File: config.mk
export PLATFORM = ihp-sg13g2
export DESIGN_NAME = alu_share_arbiter
export DESIGN_NICKNAME = d
export VERILOG_FILES = /design/src/rtl/alu_pkg.sv /design/src/rtl/alu.sv /design/src/rtl/alu_share_arbiter_rr.sv /design/src/rtl/alu_share_arbiter.sv
export SDC_FILE = /design/constraint.sdc
export NUM_CORES = 1
export LEC_CHECK = 0
export ABC_AREA = 0
export BUFFER_PORTS_ARGS = -buffer_cell sg13g2_buf_1
export CAP_MARGIN = 25
export CORE_ASPECT_RATIO = 0.75
export CORE_MARGIN = 20
export CORE_UTILIZATION = 35
export DETAILED_ROUTE_END_ITERATION = 8
export PLACE_DENSITY = 0.54
export SYNTH_ARGS = -nofsm -noshare
export SYNTH_HDL_FRONTEND = slang
export SYNTH_SLANG_ARGS = --single-unit
File: constraint.sdc
create_clock -name clk -period 3 [get_ports clk]
set_input_delay 0.75 -clock clk [delete_from_list [all_inputs] [get_ports clk]]
set_output_delay 0.75 -clock clk [all_outputs]
set_load 0.02 [all_outputs]
File: src/rtl/alu_pkg.sv
// alu_pkg: shared ALU widths, opcode encoding and request bundle.
package alu_pkg;
    localparam int ALU_W = 32;
    localparam int ALU_CTRL_W = 4;
    typedef enum logic [ALU_CTRL_W-1:0] {
        ALU_AND = 4'b0000,
        ALU_OR  = 4'b0001,
        ALU_ADD = 4'b0010,
        ALU_SUB = 4'b0110,
        ALU_XOR = 4'b0100
    } alu_op_e;
    // op kept as raw bits so unsupported codes can still flow through
    typedef struct packed {
        logic [ALU_W-1:0]      in1;
        logic [ALU_W-1:0]      in2;
        logic [ALU_CTRL_W-1:0] op;
    } alu_req_t;
endpackage

File: src/rtl/alu.sv
// alu: combinational 32-bit AND/OR/ADD/SUB/XOR; other opcodes yield zero.
module alu
    import alu_pkg::*;
(
    input  logic [ALU_W-1:0]      in1_i,
    input  logic [ALU_W-1:0]      in2_i,
    input  logic [ALU_CTRL_W-1:0] op_i,
    output logic [ALU_W-1:0]      result_o,
    output logic                  zero_o
);
    assign result_o = op_i == ALU_AND ? in1_i & in2_i :
                      op_i == ALU_OR  ? in1_i | in2_i :
                      op_i == ALU_ADD ? in1_i + in2_i :
                      op_i == ALU_SUB ? in1_i - in2_i :
                      op_i == ALU_XOR ? in1_i ^ in2_i : '0;
    assign zero_o = (op_i == ALU_SUB) && (in1_i == in2_i);
endmodule

File: src/rtl/alu_share_arbiter_rr.sv
// rr_arbiter: round-robin one-hot grant; pointer moves past the winner.
module rr_arbiter #(
    parameter  int N  = 2,
    localparam int PW = $clog2(N)
) (
    input  logic         clk,
    input  logic         rst,
    input  logic [N-1:0] req_i,
    input  logic         en_i,
    output logic [N-1:0] grant_o
);
    logic [PW-1:0] rr_ptr_q, rr_ptr_d, j;
    // descending scan so the closest requester after the pointer wins
    always_comb begin
        grant_o = '0;
        rr_ptr_d = rr_ptr_q;
        j = '0;
        for (int k = N - 1; k >= 0; k--) begin
            j = PW'((int'(rr_ptr_q) + k) % N);
            if (en_i && req_i[j]) begin
                grant_o = '0;
                grant_o[j] = 1'b1;
                rr_ptr_d = (int'(j) == N - 1) ? '0 : j + 1'b1;
            end
        end
    end
    always_ff @(posedge clk or posedge rst) begin
        if (rst) rr_ptr_q <= '0;
        else if (en_i && |req_i) rr_ptr_q <= rr_ptr_d;
    end
endmodule

File: src/rtl/alu_share_arbiter.sv
// alu_share_arbiter: round-robin sharing of one ALU among NUM_REQ requesters
// with a single registered, id-tagged response slot.
module alu_share_arbiter
    import alu_pkg::*;
#(
    parameter  int NUM_REQ = 2,
    localparam int ID_W    = $clog2(NUM_REQ)
) (
    input  logic                          clk,
    input  logic                          rst,
    input  logic [NUM_REQ-1:0]            req_valid,
    output logic [NUM_REQ-1:0]            req_ready,
    input  logic [NUM_REQ*ALU_W-1:0]      req_in1,
    input  logic [NUM_REQ*ALU_W-1:0]      req_in2,
    input  logic [NUM_REQ*ALU_CTRL_W-1:0] req_op,
    output logic                          rsp_valid,
    input  logic                          rsp_ready,
    output logic [ID_W-1:0]               rsp_id,
    output logic [ALU_W-1:0]              rsp_result,
    output logic                          rsp_zero
);
    logic             slot_free, rsp_valid_q, rsp_valid_d, rsp_zero_q, rsp_zero_d;
    logic [ID_W-1:0]  rsp_id_q, rsp_id_d;
    logic [ALU_W-1:0] rsp_result_q, rsp_result_d;
    alu_req_t         sel;
    assign slot_free = !rsp_valid_q || rsp_ready;
    rr_arbiter #(.N(NUM_REQ)) u_arb (
        .clk    (clk),
        .rst    (rst),
        .req_i  (req_valid),
        .en_i   (slot_free && !rst),
        .grant_o(req_ready)
    );
    always_comb begin
        sel = '0;
        rsp_id_d = '0;
        for (int i = 0; i < NUM_REQ; i++) begin
            if (req_ready[i]) begin
                sel.in1 = req_in1[ALU_W*i +: ALU_W];
                sel.in2 = req_in2[ALU_W*i +: ALU_W];
                sel.op = req_op[ALU_CTRL_W*i +: ALU_CTRL_W];
                rsp_id_d = ID_W'(i);
            end
        end
    end
    alu u_alu (
        .in1_i   (sel.in1),
        .in2_i   (sel.in2),
        .op_i    (sel.op),
        .result_o(rsp_result_d),
        .zero_o  (rsp_zero_d)
    );
    // a new grant refills the slot even while the old response drains
    assign rsp_valid_d = |req_ready || (rsp_valid_q && !rsp_ready);
    always_ff @(posedge clk or posedge rst) begin
        if (rst) begin
            rsp_valid_q <= 1'b0;
            rsp_id_q <= '0;
            rsp_result_q <= '0;
            rsp_zero_q <= 1'b0;
        end else begin
            rsp_valid_q <= rsp_valid_d;
            if (|req_ready) begin
                rsp_id_q <= rsp_id_d;
                rsp_result_q <= rsp_result_d;
                rsp_zero_q <= rsp_zero_d;
            end
        end
    end
    assign rsp_valid = rsp_valid_q;
    assign rsp_id = rsp_id_q;
    assign rsp_result = rsp_result_q;
    assign rsp_zero = rsp_zero_q;
endmodule

Yosys cells after proc, flatten, opt, wreduce, memory -nomap -nowiden
Index checks and enable logic that the tools add are counted.
W data, S select, Z words.
{"block": "classes", "addsub": 5, "magnitude_cmp": 4, "n_eq_ne": 5, "mux": 22, "bitwise": 3, "reduce_logical": 18}
{"cell": "$mux W32", "n": 5}
{"cell": "$mux W68", "n": 2}
{"cell": "$add A32 B32 Y32", "n": 1}
{"cell": "$and A32 B32 Y32", "n": 1}
{"cell": "$eq A32 B32 Y1", "n": 1}
{"cell": "$or A32 B32 Y32", "n": 1}
{"cell": "$sub A32 B32 Y32", "n": 1}
{"cell": "$xor A32 B32 Y32", "n": 1}
{"cell": "$mux W1", "n": 11}
{"cell": "$eq A4 B3 Y1 const B", "n": 2}
{"cell": "$logic_and A1 B1 Y1", "n": 8}
{"cell": "$eq A4 B1 Y1 const B", "n": 1}
{"cell": "$eq A4 B2 Y1 const B", "n": 1}
{"cell": "$logic_not A4 Y1", "n": 1}
{"cell": "$lt A1 B2 Y1 const B", "n": 2}
{"cell": "$mux W2", "n": 2}
{"cell": "$reduce_or A2 Y1", "n": 2}
{"cell": "$add A1 B1 Y1 const B", "n": 3}
{"cell": "$logic_not A1 Y1", "n": 3}
{"cell": "$demux W1 S1", "n": 2}
{"cell": "$ge A1 B1 Y1 const B", "n": 2}
{"cell": "$logic_or A1 B1 Y1", "n": 2}
{"cell": "$reduce_and A2 Y1", "n": 1}
{"cell": "$reduce_bool A2 Y1", "n": 1}
{"block": "word_totals", "register_bits": 36, "in_bits": 141, "out_inout_bits": 37, "word_cells": 62}

Logic depth before layout (Yosys ltp)
{"block": "logic_depth", "word_depth": 15, "mapped_depth": 23, "depth_no_buf": 16}

Modules after synthesis
A second synthesis with hierarchy kept.
{"block": "hier_totals", "hier_cells": 1131, "hier_area_um2": 12269.8}
{"mod": "alu", "instances": 1, "cells_each": 815, "area_per_inst_um2": 7775.5, "seq_area_each_um2": 0.0}
{"mod": "alu_share_arbiter", "instances": 1, "cells_each": 307, "area_per_inst_um2": 4378.1, "seq_area_each_um2": 1714.6}
{"mod": "rr_arbiter", "instances": 1, "cells_each": 9, "area_per_inst_um2": 116.1, "seq_area_each_um2": 49.0}

Least setup slack after synthesis
Ideal clock, no wire load.
{"block": "synth_timing", "path_kind": "input -> register", "from": "input req_valid[1]", "to": "register rsp_result_q[31] (netlist: rsp_result[31])", "setup_ps": 120, "t_arrival_ps": 2962, "required_ps": 2880, "slack_ps": -82, "cell_stages": 22, "path_buffers": 6, "cell_sequence": "nor2b_2 -> buf_8 -> nand3_1 -> buf_8 -> inv_8 -> buf_16 -> a22oi_1 -> buf_4 -> nand2b_1 -> and3_2 -> a22oi_1 -> a221oi_1 -> a21o_1 -> buf_8 -> a21oi_2 -> a221oi_1 -> a21o_2 -> buf_8 -> a221oi_1 -> or2_1 -> a221oi_1 -> nand3b_1"}
{"block": "synth_between", "elab_chain_cells": 13, "word_cells_on_any_way": 26, "classes_between": "add/sub: 2; eq/ne: 4; mux: 13; bitwise: 3; reduce/logical: 4"}
{"item": "start: declaration", "line": "alu_share_arbiter.sv:11", "source": "input logic [NUM_REQ-1:0] req_valid,"}
{"item": "$mux W1 (not written as such) (2 in series)", "line": "alu_share_arbiter_rr.sv:20", "source": "if (en_i && req_i[j]) begin"}
{"item": "$logic_and A1 B1 Y1", "line": "alu_share_arbiter_rr.sv:20"}
{"item": "$mux W2", "line": "alu_share_arbiter_rr.sv:20"}
{"item": "$mux W2 *", "line": "alu_share_arbiter_rr.sv:20"}
{"item": "parallel branches: the longest is 8 deep, another holds $sub A32 B32 Y32"}
{"item": "end signal: assignment", "line": "alu_share_arbiter.sv:65", "source": "rsp_result_q <= rsp_result_d;"}
{"item": "end: declaration", "line": "alu_share_arbiter.sv:24", "source": "logic [ALU_W-1:0] rsp_result_q, rsp_result_d;"}
Mark *: on every way between the ends. The select of a mux whose other input is x is not followed.
A chain may end at the register's enable or synchronous reset.

Final worst setup path
{"block": "layout_timing", "from": "input req_valid[0]", "to": "register rsp_result_q[31] (netlist: rsp_result[31])"}
Same word-level chain as after synthesis.

==> flow_summary.json <==
{
  "io_buffers": 177,
  "die_area_mm2": 0.0516,
  "worstReg2RegEnd": "rsp_result[31]",
  "synthXorXnorAreaFrac_pct": 4.99,
  "drive_gt1_share_pct": 8.87,
  "min_from": "rsp_result[0]",
  "critPathRequiredTime_ps": 3060,
  "setup_viol": 13,
  "cts_tree": "done",
  "die_w_um": 256,
  "tns_ps": -1730,
  "relSlewSlack_pct": 86.1,
  "grt_pass1_wl_um": 68200,
  "max_freq_ghz": 0.314,
  "reg2reg_from": "u_arb.rr_ptr_q",
  "status": "finished with violations",
  "worstMarginPinSlew_ps": 349,
  "htree_levels": 3,
  "cts_buffer_depth": 2,
  "critPathKind": "in2reg",
  "slew_violations": 0,
  "synth_seq_cells": 36,
  "grt.metal3_usage_pct": 17.5,
  "min_path_type": "reg2reg",
  "place.gp.congestion": 0.563,
  "rsz0062_at_grt": "yes",
  "postSynthCellCount": 1093,
  "wl_um": 44900,
  "synthSimpleGateAreaFrac_pct": 39.9,
  "critPathLaunchType": "input port",
  "start_util_pct": 35.7,
  "nets": 1852,
  "timing.final.ws_setup_ps": -187,
  "muxShareOfSynthArea_pct": 1.04,
  "synth_comb_area_leader": "simple AND/OR/NAND/NOR gates",
  "clockRootBuffer": "buf_8",
  "core_area_mm2": 0.0342,
  "violations": "setup timing",
  "antenna_found_initial": 0,
  "cts_hold_buf": 0,
  "grt_usage_pct": 11.2,
  "drv_cap": 0,
  "use_metal2_pct": 27.6,
  "n_antenna_cell": 0,
  "pwr_density_cell_mw_per_mm2": 157,
  "remaining_drc_errors": 0,
  "synthDistinctLibCells": 39,
  "via_per_inst": 6.06,
  "clk_pin_slew_ps": 30,
  "die_h_um": 202,
  "num_vias": 10400,
  "synth_compound_area_share_pct": 28.0,
  "grt_pass1_vias": 10000,
  "std_cell_rows": 42,
  "avgSynthCellArea_um2": 11.2,
  "busiest_layer": "Metal2",
  "hold_viol": 0,
  "finClkSkew_ps": 4.52,
  "first_pass_iters": 4,
  "p_leak_nw": 1120,
  "drtAntennaViolNets": 0,
  "grt-ovfl-total": 0,
  "well_tap_count": 0,
  "reg2reg_depth": 19,
  "drv_fanout": 0,
  "clk_latency_ps": 170,
  "path_max_fanout": 6,
  "hold-path-cell-count": 2,
  "cts_buffers": 9,
  "finalCritPeriodShare_pct": 106,
  "drt_first_iter_violations": 737,
  "grt_max_degree": 9,
  "period_needed_ps": 3190,
  "total_power_w": 0.00272,
  "end_kind": "flip-flop",
  "n_fill_cell": 2236,
  "ys_seq_area_share_pct": 14.4,
  "syn_nets": 1234,
  "area_growth_pct": 42.0,
  "syn_area_mm2": 0.0122,
  "min_to": "rsp_result[0]",
  "routedWlPerCell_um": 26.2,
  "clock_sinks": 36,
  "metal4_usage_pct": 0.794,
  "place_hpwl_um": 36700,
  "ys_warn_count": 1,
  "ios": 178,
  "cp.arrival_ps": 3250,
  "r2r_setup_slack_ps": 240,
  "ir_drop_uv": 8540
}
[metal layers]
| metal | routed length (um) | share of wire [%] |
|---|---|---|
| Metal5 | 11 | 0.024 |
| Metal4 | 2760 | 6.1 |
| Metal3 | 19400 | 43 |
| Metal2 | 22700 | 51 |
[area by class of cell]
type / instances / area [um^2] / share of cell area (%)
clock buffer: 9 / 212 / 1.22
clock inverter: 4 / 21.8 / 0.125
inverter: 38 / 225 / 1.30
multi-input combinational: 916 / 9200 / 53.0
sequential: 36 / 1760 / 10.2
timing repair buffer: 710 / 5940 / 34.2
[sequential cells by signal, indices dropped and copies added (netlist names)]
register        cells
rsp_id              1
rsp_result         32
rsp_valid           1
rsp_zero            1
u_arb.rr_ptr_q      1
[kinds of logic after synthesis]
kind of cell              after synthesis
xor gates and xnor gates               42
buffers and inverters                 141
AOI/OAI and AO/OA                     335
DFF                                    36
muxes                                   7
and+or+nand+nor                       532
[power by group]
group	switching, W	total (W)	internal (W)
sequential	0.0000602	0.000893	0.000833
combinational	0.000816	0.00145	0.000631
clock	0.000158	0.000384	0.000225
[metrics by stage]
stage	utilization [%]	hold WS (ps)	worst slack, ps	cell area [um^2]	cells
6_report	50.7	300	-187	17400	1713
5_1_grt	50.7	318	-347	17400	1713
4_1_cts	49.2	306	-111	16900	1705
3_5_place_dp	45.5	298	-484	15600	1572
3_3_place_gp	45.5	288	-392	15600	1572
2_1_floorplan	-	322	-81.4	12200	1093
[critical path: stages]
cell and delay, ps:
buf_16 60, nor2b_2 80, buf_2 80, buf_8 80, buf_8 80, nand4_1 80
buf_1 90, nand4_1 160, a21oi_2 130, a21o_1 150, a22oi_1 110, a221oi_1 190
buf_2 130, a21o_1 150, a21oi_2 80, a221oi_1 210, a21o_2 190, a221oi_1 60
or2_1 130, a221oi_1 130, nand3b_1 100
[placed cells by master (no fill, tap or decap), drive strengths merged, types with 42 or more instances in the layout]
cell	instances
a21oi	86
a22oi	81
and2	50
buf	719
inv	42
nand2	118
nand2b	51
nand4	85
nor2	61
nor2b	63
o21ai	119
[timing repair]
action	CTS	global route
endpoints found under the setup margin	12	27
pin swaps	50	85
setup buffers	120	50
resized for setup	30	71
[worst max-delay path by stage]
stage                     slack (ps)    startpoint        endpoint
after CTS                       -110  req_valid[0]  rsp_result[31]
after detailed placement        -480  req_valid[0]  rsp_result[30]
after global placement          -390  req_valid[0]  rsp_result[30]
after global routing            -350     rsp_ready  rsp_result[23]
final                           -190  req_valid[0]  rsp_result[31]
after floorplan                  -80  req_valid[1]  rsp_result[31]
[cells in the mapped netlist (all sizes together)]
library cell / number / area (um^2)
nor3: 11 / 99.8
or2: 13 / 118
nand2b: 51 / 479
buf: 103 / 1190
xnor2: 26 / 377
nand3: 27 / 245
nor2b: 63 / 582
a22oi: 81 / 879
or4: 4 / 58.1
a21o: 22 / 281
nand2: 118 / 860
nand4: 85 / 925
o21ai: 119 / 1080
and3: 9 / 114
inv: 38 / 225
a21oi: 86 / 791
dfrbpq: 36 / 1760
nand3b: 11 / 140
mux2: 7 / 127
xor2: 16 / 232
and2: 50 / 454
a221oi: 27 / 392
nor2: 61 / 450
and4: 10 / 145
or3: 1 / 12.7
nor4: 18 / 196
(Power assumes the default switching activity.)
